===== config.mk =====
export PLATFORM = asap7
export DESIGN_NAME = uart_tx_param
export DESIGN_NICKNAME = d
export VERILOG_FILES = /design/src/rtl/uart_pkg.sv /design/src/rtl/uart_tx_fifo.sv /design/src/rtl/uart_tx_param.sv
export SDC_FILE = /design/constraint.sdc
export NUM_CORES = 1
export LEC_CHECK = 0
export ABC_AREA = 1
export ABC_CLOCK_PERIOD_IN_PS = 1890
export BUFFER_PORTS_ARGS = -buffer_cell BUFx2_ASAP7_75t_R
export CAP_MARGIN = 20
export CORE_ASPECT_RATIO = 1.2
export CORE_UTILIZATION = 38
export CORNER = WC
export DETAILED_ROUTE_END_ITERATION = 16
export GPL_TIMING_DRIVEN = 0
export PLACE_DENSITY = 0.64
export SLEW_MARGIN = 30
export SYNTH_ARGS = -nofsm -noshare
export SYNTH_HDL_FRONTEND = slang
export SYNTH_HIERARCHICAL = 1
export SYNTH_MINIMUM_KEEP_SIZE = 0
export SYNTH_SLANG_ARGS = --single-unit

===== constraint.sdc =====
# times in ps, capacitances in fF
create_clock -name clk -period 1890 [get_ports clk]
set_clock_uncertainty 10 [all_clocks]
set_input_delay 378 -clock clk [delete_from_list [all_inputs] [get_ports clk]]
set_output_delay 378 -clock clk [all_outputs]
set_load 0.5 [all_outputs]

===== src/rtl/uart_pkg.sv =====
// rtl/uart_pkg.sv - shared types and constants for the parametrised UART transmitter
// Contents:
//   PAR_NONE/PAR_EVEN/PAR_ODD : parity_mode encodings (3 behaves as none)
//   tx_state_e                : transmitter FSM states
//   BAUD_TABLE                : baud rate selected by baud_select 0..7
//   baud_div()                : rounded clock divisor for a 16x oversample tick
package uart_pkg;

   localparam logic [1:0] PAR_NONE = 2'd0;
   localparam logic [1:0] PAR_EVEN = 2'd1;
   localparam logic [1:0] PAR_ODD  = 2'd2;

   typedef enum logic [2:0] {
      ST_IDLE,
      ST_START,
      ST_DATA,
      ST_PARITY,
      ST_STOP1,
      ST_STOP2
   } tx_state_e;

   localparam int unsigned BAUD_TABLE [8] = '{300, 1200, 4800, 9600,
                                              19200, 38400, 57600, 115200};

   // round(clk_hz / (16 * baud)) using integer arithmetic
   function automatic int unsigned baud_div(input int unsigned clk_hz,
                                            input int unsigned baud);
      return (clk_hz + 8 * baud) / (16 * baud);
   endfunction

endpackage


===== src/rtl/uart_tx_fifo.sv =====
// rtl/uart_tx_fifo.sv - synchronous write FIFO feeding the UART transmitter
// Ports:
//   clk, reset     : clock, synchronous active-low reset
//   push_i, wdata_i: write strobe and data
//   pop_i          : read strobe (rdata_o is valid combinationally while level_o != 0)
//   rdata_o        : head-of-queue word
//   full_o         : DEPTH words stored
//   level_o        : occupancy 0..DEPTH
//   ovf_o          : one-cycle pulse after a push was dropped
module uart_tx_fifo
   import uart_pkg::*;
#(
   parameter int DATA_BITS = 8,
   parameter int DEPTH     = 4
) (
   input  logic                       clk,
   input  logic                       reset,
   input  logic                       push_i,
   input  logic [DATA_BITS-1:0]       wdata_i,
   input  logic                       pop_i,
   output logic [DATA_BITS-1:0]       rdata_o,
   output logic                       full_o,
   output logic [$clog2(DEPTH):0]     level_o,
   output logic                       ovf_o
);

   localparam int AW = $clog2(DEPTH);

   logic [DATA_BITS-1:0] mem [DEPTH];
   logic [AW-1:0]        wr_ptr_q, wr_ptr_d;
   logic [AW-1:0]        rd_ptr_q, rd_ptr_d;
   logic [AW:0]          level_q, level_d;
   logic                 ovf_q, ovf_d;
   logic                 push_ok, pop_ok;

   assign full_o  = (level_q == (AW+1)'(DEPTH));
   assign level_o = level_q;
   assign ovf_o   = ovf_q;
   assign rdata_o = mem[rd_ptr_q];

   // A pop in the same cycle frees the slot, so a push while full still lands.
   assign pop_ok  = pop_i && (level_q != '0);
   assign push_ok = push_i && (!full_o || pop_ok);

   always_comb begin
      wr_ptr_d = wr_ptr_q;
      rd_ptr_d = rd_ptr_q;
      level_d  = level_q;
      ovf_d    = push_i && !push_ok;
      if (push_ok) wr_ptr_d = wr_ptr_q + AW'(1);
      if (pop_ok)  rd_ptr_d = rd_ptr_q + AW'(1);
      case ({push_ok, pop_ok})
         2'b10:   level_d = level_q + (AW+1)'(1);
         2'b01:   level_d = level_q - (AW+1)'(1);
         default: level_d = level_q;
      endcase
   end

   always_ff @(posedge clk) begin
      if (!reset) begin
         wr_ptr_q <= '0;
         rd_ptr_q <= '0;
         level_q  <= '0;
         ovf_q    <= 1'b0;
      end else begin
         wr_ptr_q <= wr_ptr_d;
         rd_ptr_q <= rd_ptr_d;
         level_q  <= level_d;
         ovf_q    <= ovf_d;
      end
   end

   // Storage needs no reset; the pointers define what is valid.
   always_ff @(posedge clk) begin
      if (push_ok) mem[wr_ptr_q] <= wdata_i;
   end

endmodule


===== src/rtl/uart_tx_param.sv =====
// rtl/uart_tx_param.sv - FIFO-buffered UART transmitter with runtime parity/stop/baud
// Ports:
//   clk, reset       : clock, synchronous active-low reset
//   Tx_DATA, Tx_WR   : word and one-cycle write strobe into the FIFO
//   Tx_EN            : allows a new frame to start
//   baud_select      : 300..115200 baud, latched per frame
//   parity_mode      : none/even/odd, latched per frame
//   two_stop         : one or two stop bits, latched per frame
//   TxD              : serial line, idle high
//   Tx_BUSY          : frame in progress or words queued
//   Tx_FULL, Tx_LEVEL: FIFO full flag and occupancy
//   Tx_OVF           : one-cycle pulse after a dropped write
module uart_tx_param
   import uart_pkg::*;
#(
   parameter int unsigned CLK_HZ    = 50_000_000,
   parameter int          DATA_BITS = 8,
   parameter int          DEPTH     = 4
) (
   input  logic                     clk,
   input  logic                     reset,
   input  logic [DATA_BITS-1:0]     Tx_DATA,
   input  logic                     Tx_WR,
   input  logic                     Tx_EN,
   input  logic [2:0]               baud_select,
   input  logic [1:0]               parity_mode,
   input  logic                     two_stop,
   output logic                     TxD,
   output logic                     Tx_BUSY,
   output logic                     Tx_FULL,
   output logic [$clog2(DEPTH):0]   Tx_LEVEL,
   output logic                     Tx_OVF
);

   localparam int unsigned DIV_MAX = baud_div(CLK_HZ, BAUD_TABLE[0]);
   localparam int          DIV_W   = $clog2(DIV_MAX + 1);
   localparam int          BC_W    = $clog2(DATA_BITS);

   logic [DIV_W-1:0] div_tab [8];
   for (genvar g = 0; g < 8; g++) begin : g_div
      assign div_tab[g] = DIV_W'(baud_div(CLK_HZ, BAUD_TABLE[g]));
   end

   tx_state_e            state_q, state_d;
   logic [DIV_W-1:0]     tick_cnt_q, tick_cnt_d;
   logic [3:0]           os_cnt_q, os_cnt_d;
   logic [BC_W-1:0]      bit_cnt_q, bit_cnt_d;
   logic [DATA_BITS-1:0] shift_q, shift_d;
   logic [DIV_W-1:0]     div_q, div_d;
   logic                 par_en_q, par_en_d;
   logic                 par_bit_q, par_bit_d;
   logic                 two_stop_q, two_stop_d;

   logic                 pop;
   logic                 fifo_empty;
   logic [DATA_BITS-1:0] fifo_rdata;
   logic                 tick, bit_end;

   uart_tx_fifo #(
      .DATA_BITS (DATA_BITS),
      .DEPTH     (DEPTH)
   ) u_fifo (
      .clk     (clk),
      .reset   (reset),
      .push_i  (Tx_WR),
      .wdata_i (Tx_DATA),
      .pop_i   (pop),
      .rdata_o (fifo_rdata),
      .full_o  (Tx_FULL),
      .level_o (Tx_LEVEL),
      .ovf_o   (Tx_OVF)
   );

   assign fifo_empty = (Tx_LEVEL == '0);
   assign Tx_BUSY    = (state_q != ST_IDLE) || !fifo_empty;

   // One oversample tick every div_q cycles; a bit lasts 16 ticks.
   assign tick    = (state_q != ST_IDLE) && (tick_cnt_q == div_q - DIV_W'(1));
   assign bit_end = tick && (os_cnt_q == 4'd15);

   always_comb begin
      state_d    = state_q;
      tick_cnt_d = tick_cnt_q;
      os_cnt_d   = os_cnt_q;
      bit_cnt_d  = bit_cnt_q;
      shift_d    = shift_q;
      div_d      = div_q;
      par_en_d   = par_en_q;
      par_bit_d  = par_bit_q;
      two_stop_d = two_stop_q;
      pop        = 1'b0;

      if (state_q != ST_IDLE) begin
         if (tick) begin
            tick_cnt_d = '0;
            os_cnt_d   = os_cnt_q + 4'd1;
         end else begin
            tick_cnt_d = tick_cnt_q + DIV_W'(1);
         end
      end

      case (state_q)
         ST_IDLE: begin
            if (Tx_EN && !fifo_empty) begin
               // Frame configuration is captured here and held for the whole frame.
               pop        = 1'b1;
               shift_d    = fifo_rdata;
               div_d      = div_tab[baud_select];
               two_stop_d = two_stop;
               tick_cnt_d = '0;
               os_cnt_d   = '0;
               bit_cnt_d  = '0;
               case (parity_mode)
                  PAR_EVEN: begin par_en_d = 1'b1; par_bit_d = ^fifo_rdata;  end
                  PAR_ODD:  begin par_en_d = 1'b1; par_bit_d = ~^fifo_rdata; end
                  PAR_NONE: begin par_en_d = 1'b0; par_bit_d = 1'b0;         end
                  default:  begin par_en_d = 1'b0; par_bit_d = 1'b0;         end
               endcase
               state_d    = ST_START;
            end
         end
         ST_START: if (bit_end) state_d = ST_DATA;
         ST_DATA: begin
            if (bit_end) begin
               shift_d   = shift_q >> 1;
               bit_cnt_d = bit_cnt_q + BC_W'(1);
               if (bit_cnt_q == BC_W'(DATA_BITS - 1)) begin
                  bit_cnt_d = '0;
                  state_d   = par_en_q ? ST_PARITY : ST_STOP1;
               end
            end
         end
         ST_PARITY: if (bit_end) state_d = ST_STOP1;
         ST_STOP1:  if (bit_end) state_d = two_stop_q ? ST_STOP2 : ST_IDLE;
         ST_STOP2:  if (bit_end) state_d = ST_IDLE;
         default:   state_d = ST_IDLE;
      endcase
   end

   always_comb begin
      TxD = 1'b1;
      case (state_q)
         ST_START:  TxD = 1'b0;
         ST_DATA:   TxD = shift_q[0];
         ST_PARITY: TxD = par_bit_q;
         default:   TxD = 1'b1;
      endcase
   end

   always_ff @(posedge clk) begin
      if (!reset) begin
         state_q    <= ST_IDLE;
         tick_cnt_q <= '0;
         os_cnt_q   <= '0;
         bit_cnt_q  <= '0;
         shift_q    <= '0;
         div_q      <= '0;
         par_en_q   <= 1'b0;
         par_bit_q  <= 1'b0;
         two_stop_q <= 1'b0;
      end else begin
         state_q    <= state_d;
         tick_cnt_q <= tick_cnt_d;
         os_cnt_q   <= os_cnt_d;
         bit_cnt_q  <= bit_cnt_d;
         shift_q    <= shift_d;
         div_q      <= div_d;
         par_en_q   <= par_en_d;
         par_bit_q  <= par_bit_d;
         two_stop_q <= two_stop_d;
      end
   end

endmodule


==> flow_summary.yaml, run 1 <==
run_status:
  outcome: "completed"
drt:
  first_iter_violations: 80
  detail-route-antenna-nets: 0
  vias_per_cell: 6.23
  drt-pass1-iter-count: 2
  wl_mm: 1.25
  via_count: 4671
  avgRoutedWirePerCell_um: 1.67
  post-route-drc-count: 0
job:
  cap_violations: 0
cts:
  cts_root_buf: "BUFx4"
  postCtsSetupBuffers: 0
  tritoncts: "built"
  cts_buffer_depth: 2
  hold_buffers: 0
  clk_latency_ps: 100
  cts_resized: 0
  cts_sinks: 89
  clk_pin_slew_ps: 49
  cts_buffers: 9
  cts-htree-levels: 3
yosys:
  ys_seq_area_frac: 0.342
  syn_area_um2: 75.9
  yosysUniqueCellTypes: 33
  synth_nets: 615
  synth-seq-cells: 89
  avgSynthCellArea_um2: 0.127
  yosys_warnings: 33
  postSynthCellCount: 597
timing:
  grt_setup_unrepaired: "no"
  hold_violations: 0
  min_period_ps: 832
  slew_headroom: 0.449
  holdWs_ps: 65.3
  fin_ws_ps: 1058
  maxSlewViolCount: 0
  clock.fmax_mhz: 1200
  setup-violations-final: 0
  post-route-period-util: 0.440
  finalSetupTns_ps: 0
  worstMarginPinSlew_ps: 176
grt:
  grt_pass1_wl_mm: 2.12
  overflow: 0
  grt_max_degree: 19
  track_usage: 0.0618
  grt_pass1_vias: 4757
pwr:
  p_switching_mw: 0.0634
  finalPower_mw: 0.163
  p_leak_nw: 962
  p_seq_frac: 0.397
  ir_drop_v: 0.000467
  p_per_area_mw_per_mm2: 1960
  clockPowerShare: 0.169
  power_frac_comb: 0.434
  switching_share: 0.388
  cellInternalPower_mw: 0.0991
floorplan:
  dieArea_um2: 261
  rows: 57
  core_um2: 198
  fp.dieH_um: 17.5
  ios: 25
  start_util: 0.384
  die_width_um: 14.9
min_path:
  whs_path_depth: 1
  holdCritPathClass: "reg2reg"
  min-delay-start: "u_fifo/mem[3][6]"
  hold_end: "u_fifo/mem[3][6]"
placement:
  place_inst: 734
  dp_worst_setup_slack_ps: 946
  place_congestion: 0.540
  dp_hpwl_mm: 1.01
  portBuffers: 23
  placed_area_um2: 80.9
final_layout:
  nNetsFinal: 649
  syn2layout_area_growth_pct: 10.0
  stdcell_area_um2: 83.6
  drive_gt1_frac: 0.228
  mostFrequentLayoutCells: "89 x DFFHQNx1, 81 x NAND2x1, 76 x INVx1"
  seqCellArea_um2: 26.0
  fin_util: 0.422
  multiInputGateArea_um2: 43.7
  mostFrequentLayoutCell: "DFFHQNx1"
  final.fill_count: 960
  instances_no_fill: 750
  num_antenna_cells: 0
worst_setup_path:
  cp_top_family: "buffers and inverters"
  endpoint_kind: "flop"
  crit_required_ps: 1953
  crit_type: "in2reg"
  critPathMaxFanout: 11
  r2r_setup_slack_ps: 1141
  crit_path_cell_trace: "BUFx2 -> AND3x1 -> BUFx2 -> BUFx2 -> INVx1 -> AOI21x1 -> NAND2x2 -> NOR2x2 -> BUFx12f -> NAND2x2 -> OAI21x1"
  crit_top_cell: "BUFx2"
  slowest_stage: "BUFx2"
  r2r-end: "u_fifo/mem[3][3]"
  start_kind: "primary input"
  r2r-start: "state_q[0]"
  reg2reg_depth: 12
  arrival_ps: 895
  slowest_delay_ps: 84
  critPathBufInv: 5
## area by class of cell
type                            count  area share
Sequential cell                    89       0.311
Clock buffer                        9      0.0110
Tap cell                          114      0.0398
Inverter                           78      0.0412
Clock inverter                      7      0.0202
Multi-Input combinational cell    405       0.523
Buffer                             25      0.0337
Timing Repair Buffer               23      0.0201
## worst max path at each step
| stage | from | endpoint | slack, ps | depth (start not counted) |
|---|---|---|---|---|
| final | Tx_EN | u_fifo/mem[3][3] | 1058 | 11 |
| after global routing | Tx_EN | u_fifo/mem[3][3] | 1037 | 11 |
| after CTS | Tx_EN | u_fifo/mem[3][3] | 1053 | 11 |
| after detailed placement | Tx_EN | u_fifo/mem[3][3] | 946 | 11 |
| after global placement | Tx_EN | u_fifo/mem[3][3] | 948 | 11 |
| after floorplan | Tx_EN | u_fifo/mem[3][3] | 1045 | 10 |
## power groups by stage
stage | Combinational (mW) | Sequential [mW] | Clock (mW)
2_1_floorplan | 0.0635 | 0.0661 | 0
3_3_place_gp | 0.0708 | 0.0669 | 0
3_5_place_dp | 0.0715 | 0.0671 | 0
4_1_cts | 0.0717 | 0.0650 | 0.0280
5_1_grt | 0.0750 | 0.0657 | 0.0293
6_report | 0.0710 | 0.0649 | 0.0275
## layer usage
| layer | share of wire | global-route usage | wire length (um) | up-vias |
|---|---|---|---|---|
| M6 | 0 | 0 | 0 | 0 |
| M2 | 0.39 | 0.125 | 485 | 2520 |
| M3 | 0.54 | 0.139 | 675 | 125 |
| M4 | 0.043 | 0.0133 | 54 | 32 |
| M5 | 0.027 | 0.0208 | 34 | 0 |
| M7 | 0 | 0 | 0 | - |
| M1 | - | - | - | 1994 |
## worst register-to-register path, stage delays in order, from the launching register on
cell      delay (ps)
DFFHQNx1         112
AND3x1            48
BUFx2             52
AND3x1            74
BUFx2             74
BUFx2             85
INVx1             45
AOI21x1           58
NAND2x2           41
NOR2x2            54
BUFx12f           48
NAND2x2           15
OAI21x1           11
## Yosys cell counts, drive strengths merged
library cell / instances / area [um^2]
DFFHQN: 89 / 26.0
NAND2: 87 / 7.96
INV: 78 / 3.44
OAI21: 61 / 7.12
AO21: 55 / 4.81
NOR2: 47 / 4.58
AOI21: 32 / 3.73
XOR2: 26 / 4.20
BUF: 25 / 2.81
AND2: 22 / 1.92
AND3: 17 / 1.49
NAND3: 10 / 1.87
NOR3: 9 / 1.57
OA21: 9 / 0.919
OR3: 8 / 0.700
AO22: 6 / 0.787
AO32: 3 / 0.350
OA211: 3 / 0.350
AND4: 2 / 0.204
AOI221: 2 / 0.408
OR2: 2 / 0.175
XNOR2: 2 / 0.321
AOI211: 1 / 0.175
OR4: 1 / 0.102
## cells by family after synthesis
logic type                Yosys count  share of synthesized area
AOI/OAI and AO/OA                 172                      0.246
xor gates and xnor gates           28                     0.0595
DFF                                89                      0.342
buffers and inverters             103                     0.0824
and+or+nand+nor                   205                      0.271
## flip-flops by register name, summed over array words and instances (netlist names), named ones only
name,count
bit_cnt_q,3
div_q,12
os_cnt_q,4
par_bit_q,1
par_en_q,1
shift_q,8
state_q,3
tick_cnt_q,14
two_stop_q,1
u_fifo/level_o,3
u_fifo/mem,32
u_fifo/ovf_o,1
u_fifo/rd_ptr_q,2
u_fifo/wr_ptr_q,2
Note: power is estimated with default switching activity, not from simulation.
==> inputs of run 2 (changes only) <==
--- a/config.mk
+++ b/config.mk
@@ -5,8 +5,8 @@
 export SDC_FILE = /design/constraint.sdc
 export NUM_CORES = 1
 export LEC_CHECK = 0
-export ABC_AREA = 1
-export ABC_CLOCK_PERIOD_IN_PS = 1890
+export ABC_AREA = 0
+export ABC_CLOCK_PERIOD_IN_PS = 780
 export BUFFER_PORTS_ARGS = -buffer_cell BUFx2_ASAP7_75t_R
 export CAP_MARGIN = 20
 export CORE_ASPECT_RATIO = 1.2
==> constraint.sdc (replaced) <==
# times in ps, capacitances in fF
create_clock -name clk -period 780 [get_ports clk]
set_clock_uncertainty 10 [all_clocks]
set_input_delay 156 -clock clk [delete_from_list [all_inputs] [get_ports clk]]
set_output_delay 156 -clock clk [all_outputs]
set_load 0.5 [all_outputs]
==> flow_summary.yaml, run 2 <==
timing:
  hold_violations: 0
  finalSetupTns_ps: 0
  maxSlewViolCount: 0
  slew_headroom: 0.657
  worstMarginPinSlew_ps: 110
  clock.fmax_mhz: 1370
  grt_setup_unrepaired: "no"
  fin_ws_ps: 50.1
  setup-violations-final: 0
  post-route-period-util: 0.936
  min_period_ps: 730
  holdWs_ps: 86.2
min_path:
  holdCritPathClass: "reg2reg"
  whs_path_depth: 2
worst_setup_path:
  crit_type: "reg2reg"
  arrival_ps: 817
  r2r_setup_slack_ps: 50
  crit_required_ps: 867
  critPathMaxFanout: 23
  endpoint_kind: "flop"
  reg2reg_depth: 12
  start_kind: "flop"
grt:
  grt_max_degree: 24
  grt_pass1_wl_mm: 2.29
  grt_pass1_vias: 4932
  track_usage: 0.0665
  overflow: 0
final_layout:
  mostFrequentLayoutCells: "89 x DFFHQNx1, 68 x INVx1, 62 x AO21x1"
  drive_gt1_frac: 0.342
  stdcell_area_um2: 83.5
  nNetsFinal: 663
  largest_reg_flops: 32
  fin_util: 0.430
  syn2layout_area_growth_pct: 10.2
  num_antenna_cells: 0
  top_register: "u_fifo/mem"
  largestRegisters: "u_fifo/mem (32), tick_cnt_q (14), div_q (12)"
  mostFrequentLayoutCell: "DFFHQNx1"
yosys:
  synthTopCellsByCount: "89 x DFFHQNx1, 68 x INVx1, 62 x AO21x1, 55 x AND3x1, 41 x OR3x1"
  async_reset_ff_frac: 0
  synth_top_area_share: 0.342
  yosysUniqueCellTypes: 39
  synth_nets: 632
  syn_area_um2: 75.8
  synth_area_leaders: "DFFHQNx1 34%, AO21x1 7.2%, AND3x1 6.3%"
  postSynthCellCount: 614
  synth_most_common_cell: "DFFHQNx1"
  ys_seq_area_frac: 0.342
  yosys_warnings: 33
  avgSynthCellArea_um2: 0.123
  ys.flop_type: "DFFHQNx1"
  synth_area_leader_cell: "DFFHQNx1"
  synth-seq-cells: 89
pwr:
  p_leak_nw: 1080
  ir_drop_v: 0.00124
  p_per_area_mw_per_mm2: 3990
placement:
  placed_area_um2: 80.6
  dp_hpwl_mm: 1.07
  portBuffers: 21
  dp_worst_setup_slack_ps: -6.21
  place_congestion: 0.537
cts:
  tritoncts: "built"
  cts_buffers: 9
  clk_pin_slew_ps: 47
  cts-htree-levels: 3
  cts_buffer_depth: 2
  cts_root_buf: "BUFx4"
  hold_buffers: 0
  cts_sinks: 89
  clk_latency_ps: 100
floorplan:
  dieArea_um2: 260
  die_width_um: 14.9
  core_um2: 194
  ios: 25
  start_util: 0.390
  rows: 56
  fp.dieH_um: 17.5
run_status:
  outcome: "completed"
drt:
  drt-pass1-iter-count: 2
  post-route-drc-count: 0
  vias_per_cell: 6.73
  detail-route-antenna-nets: 0
  wl_mm: 1.38
  avgRoutedWirePerCell_um: 1.81
  via_count: 5130
  first_iter_violations: 70
job:
  cap_violations: 0
## run 2: cell types whose count changed after synthesis, moves of 10 or more
cell,previous run,this run
AOI21x1,32,6
BUFx2,17,39
NAND2x1,81,33
OAI21x1,61,10
OA211x2,3,33
OA21x2,9,22
NOR2x1,39,23
OR2x2,2,12
XNOR2x2,2,23
OR4x1,1,12
OR3x1,8,41
XOR2x2,24,12
AND4x1,2,13
AND3x1,17,55
## run 2: cell type report
| cell class | instances | area (um^2) |
|---|---|---|
| multi-input combinational | 401 | 41.9 |
| sequential | 89 | 26.0 |
| fill | 1009 | 111 |
| buffer | 52 | 4.65 |
| tap | 112 | 3.27 |
| inverter | 71 | 3.18 |
| timing repair buffer | 21 | 1.53 |
| clock buffer | 10 | 1.36 |
| clock inverter | 6 | 1.63 |
## run 2: per-stage QoR
step | std cells | power [mW]
after floorplan | 614 | 0.246
after global placement | 747 | 0.259
after detailed placement | 747 | 0.260
after CTS | 762 | 0.333
after global routing | 762 | 0.344
final | 762 | 0.333
## run 2: cell families (layout without fill, tap and decap cells)
family	Yosys count	count (layout)	synth area share
AO/OA/AOI/OAI	144	144	0.202
XOR/XNOR	37	37	0.0787
buffers and inverters	124	160	0.104
flip-flops	89	89	0.342
AND/OR/NAND/NOR	220	220	0.273
## run 2: worst paths after layout
check,start,end
worst max-delay path,u_fifo/level_o[1],u_fifo/mem[3][0]
worst min register to register,u_fifo/rd_ptr_q[0],flop
worst max register to register,u_fifo/level_o[1],u_fifo/mem[3][0]
worst min-delay path,u_fifo/rd_ptr_q[0],flop
## run 2: where the power goes
group	switching (mW)	total [mW]	internal, mW
combinational	0.0509	0.114	0.0625
clock	0.0452	0.0774	0.0322
sequential	0.00979	0.141	0.131
## run 2: timing repair
action / in CTS / in global routing
resized for setup: 0 / 1
setup buffers: 0 / 0
pin swaps: 0 / 0
setup endpoints to repair: 8 / 8
## run 2: worst max-delay path, stage by stage (launching register included)
cell and delay (ps):
DFFHQNx1 113, INVx2 39, OR3x1 66, NAND2x1 37, OR2x2 36, BUFx2 47, INVx1 42, BUFx3 71
INVx1 61, AND4x1 55, BUFx3 40, NOR2x1 49, OA21x2 51
## run 2: per-layer routing
metal | up-vias | wire length (um) | share of wire | track usage
M1 | 2139 | - | - | -
M2 | 2785 | 576 | 0.42 | 0.146
M3 | 186 | 702 | 0.51 | 0.143
M4 | 20 | 75 | 0.054 | 0.0166
M5 | 0 | 26 | 0.019 | 0.0155
M6 | 0 | 0 | 0 | 0
M7 | - | 0 | 0 | 0
==> inputs of run 3 (changes only) <==
--- a/config.mk
+++ b/config.mk
@@ -12,6 +12,7 @@
 export CORE_ASPECT_RATIO = 1.2
 export CORE_UTILIZATION = 38
 export CORNER = WC
+export CTS_BUF_LIST = BUFx16f_ASAP7_75t_R
 export DETAILED_ROUTE_END_ITERATION = 16
 export GPL_TIMING_DRIVEN = 0
 export PLACE_DENSITY = 0.64
==> flow_summary.yaml, run 3 (synthesis results as in run 2) <==
run_status:
  outcome: "completed"
min_path:
  whs_path_depth: 2
  holdCritPathClass: "reg2reg"
pwr:
  p_leak_nw: 1130
  p_switching_mw: 0.113
  ir_drop_v: 0.00134
  p_per_area_mw_per_mm2: 4490
  power_frac_comb: 0.298
  clockPowerShare: 0.329
  switching_share: 0.294
  p_seq_frac: 0.373
  finalPower_mw: 0.384
  cellInternalPower_mw: 0.270
timing:
  hold_violations: 0
  min_period_ps: 742
  maxSlewViolCount: 0
  post-route-period-util: 0.952
  holdWs_ps: 87.3
  worstMarginPinSlew_ps: 165
  finalSetupTns_ps: 0
  clock.fmax_mhz: 1350
  slew_headroom: 0.485
  grt_setup_unrepaired: "no"
  setup-violations-final: 0
drt:
  via_count: 5187
  m3_length_um: 718
  wl_mm: 1.40
  detail-route-antenna-nets: 0
  post-route-drc-count: 0
  vias_per_cell: 6.81
  avgRoutedWirePerCell_um: 1.83
  drt-pass1-iter-count: 4
  first_iter_violations: 82
  wl_m2_um: 577
  wl_m4_um: 74
worst_setup_path:
  endpoint_kind: "flop"
  slowest_stage: "DFFHQNx1"
  crit_path_cell_trace: "INVx2 -> OR3x1 -> NAND2x1 -> OR2x2 -> BUFx2 -> INVx1 -> BUFx2 -> INVx2 -> AND4x1 -> BUFx3 -> NOR2x1 -> OA21x2"
  critPathMaxFanout: 23
  slowest_delay_ps: 104
  crit_type: "reg2reg"
  crit_required_ps: 817
  start_kind: "flop"
  arrival_ps: 780
  reg2reg_depth: 12
final_layout:
  drive_gt1_frac: 0.343
  largest_reg_flops: 32
  final.fill_count: 996
  mostFrequentLayoutCells: "89 x DFFHQNx1, 67 x INVx1, 62 x AO21x1"
  nNetsFinal: 663
  largestRegisters: "u_fifo/mem (32), tick_cnt_q (14), div_q (12)"
  top_register: "u_fifo/mem"
  num_antenna_cells: 0
  mostFrequentLayoutCell: "DFFHQNx1"
  syn2layout_area_growth_pct: 12.6
floorplan:
  dieArea_um2: 260
  die_width_um: 14.9
  core_um2: 194
  ios: 25
  fp.dieH_um: 17.5
  rows: 56
  start_util: 0.390
grt:
  grt_pass1_vias: 4956
  track_usage: 0.0672
  overflow: 0
  grt_pass1_wl_mm: 2.30
  grt_max_degree: 19
job:
  cap_violations: 0
placement:
  place_congestion: 0.537
  portBuffers: 21
  dp_hpwl_mm: 1.07
cts:
  cts_sinks: 89
  cts_buffer_depth: 2
  tritoncts: "built"
  clk_pin_slew_ps: 19
  clk_latency_ps: 70
  cts_root_buf: "BUFx16f"
  cts-htree-levels: 3
  cts_buffers: 9
==> run 3: cell count changes in the layout (fill, tap and decap cells not counted) <==
cell	before	now
BUFx16f	0	10
BUFx4	9	0
BUFx2	58	59
BUFx24	1	0
BUFx3	4	3
INVx1	68	67
INVx2	2	3
==> run 3: path summary, 6_finish.rpt <==
check	startpoint	end	slack (ps)
min reg2reg	u_fifo/mem[0][6]	u_fifo/mem[0][6]	87
max	u_fifo/level_o[1]	u_fifo/mem[3][0]	38
min	u_fifo/mem[0][6]	u_fifo/mem[0][6]	87
max reg2reg	u_fifo/level_o[1]	u_fifo/mem[3][0]	38
==> run 3: critical path, delay by kind of cell, from the launching register on <==
family | cells | cell delay [ps]
buf+inv | 6 | 326
flops | 1 | 104
simple gates | 5 | 218
compound gates | 1 | 50
==> run 3: stage by stage <==
stage	area [um^2]	utilization	worst slack [ps]	instances
after global routing	85.4	0.439	12.5	762
final	85.4	0.439	37.7	762
after CTS	85.4	0.440	9.39	763
after global placement	80.6	0.415	0.917	747
after floorplan	75.8	-	99.5	614
after detailed placement	80.6	0.415	-6.21	747
==> run 3: metal layers <==
layer  global-route usage  vias to the layer above
M7                      0                        -
M2                  0.147                     2832
M4                 0.0153                       26
M3                  0.145                      188
M5                 0.0174                        2
M6                      0                        0
M1                      -                     2139
==> run 3: what timing repair did <==
| item | in CTS | in global routing |
|---|---|---|
| pin swaps | 0 | 0 |
| setup buffers | 0 | 0 |
| hold buffers | 0 | 0 |
| gates resized for setup | 1 | 0 |
| setup endpoints to repair | 8 | 33 |
==> run 3: power groups by stage <==
stage | Sequential [mW] | Clock (mW) | Combinational [mW]
floorplan | 0.144 | 0 | 0.102
global placement | 0.146 | 0 | 0.113
detailed placement | 0.146 | 0 | 0.114
CTS | 0.143 | 0.127 | 0.115
global route | 0.144 | 0.131 | 0.121
finish | 0.143 | 0.126 | 0.114
==> run 3: layout make-up <==
class,instances,area (um^2),area share
Buffer,52,4.64,0.0543
Clock buffer,10,3.21,0.0376
Clock inverter,6,1.63,0.0191
Inverter,71,3.19,0.0374
Multi-Input combinational cell,401,41.9,0.491
Sequential cell,89,26.0,0.304
Tap cell,112,3.27,0.0383
Timing Repair Buffer,21,1.53,0.0179
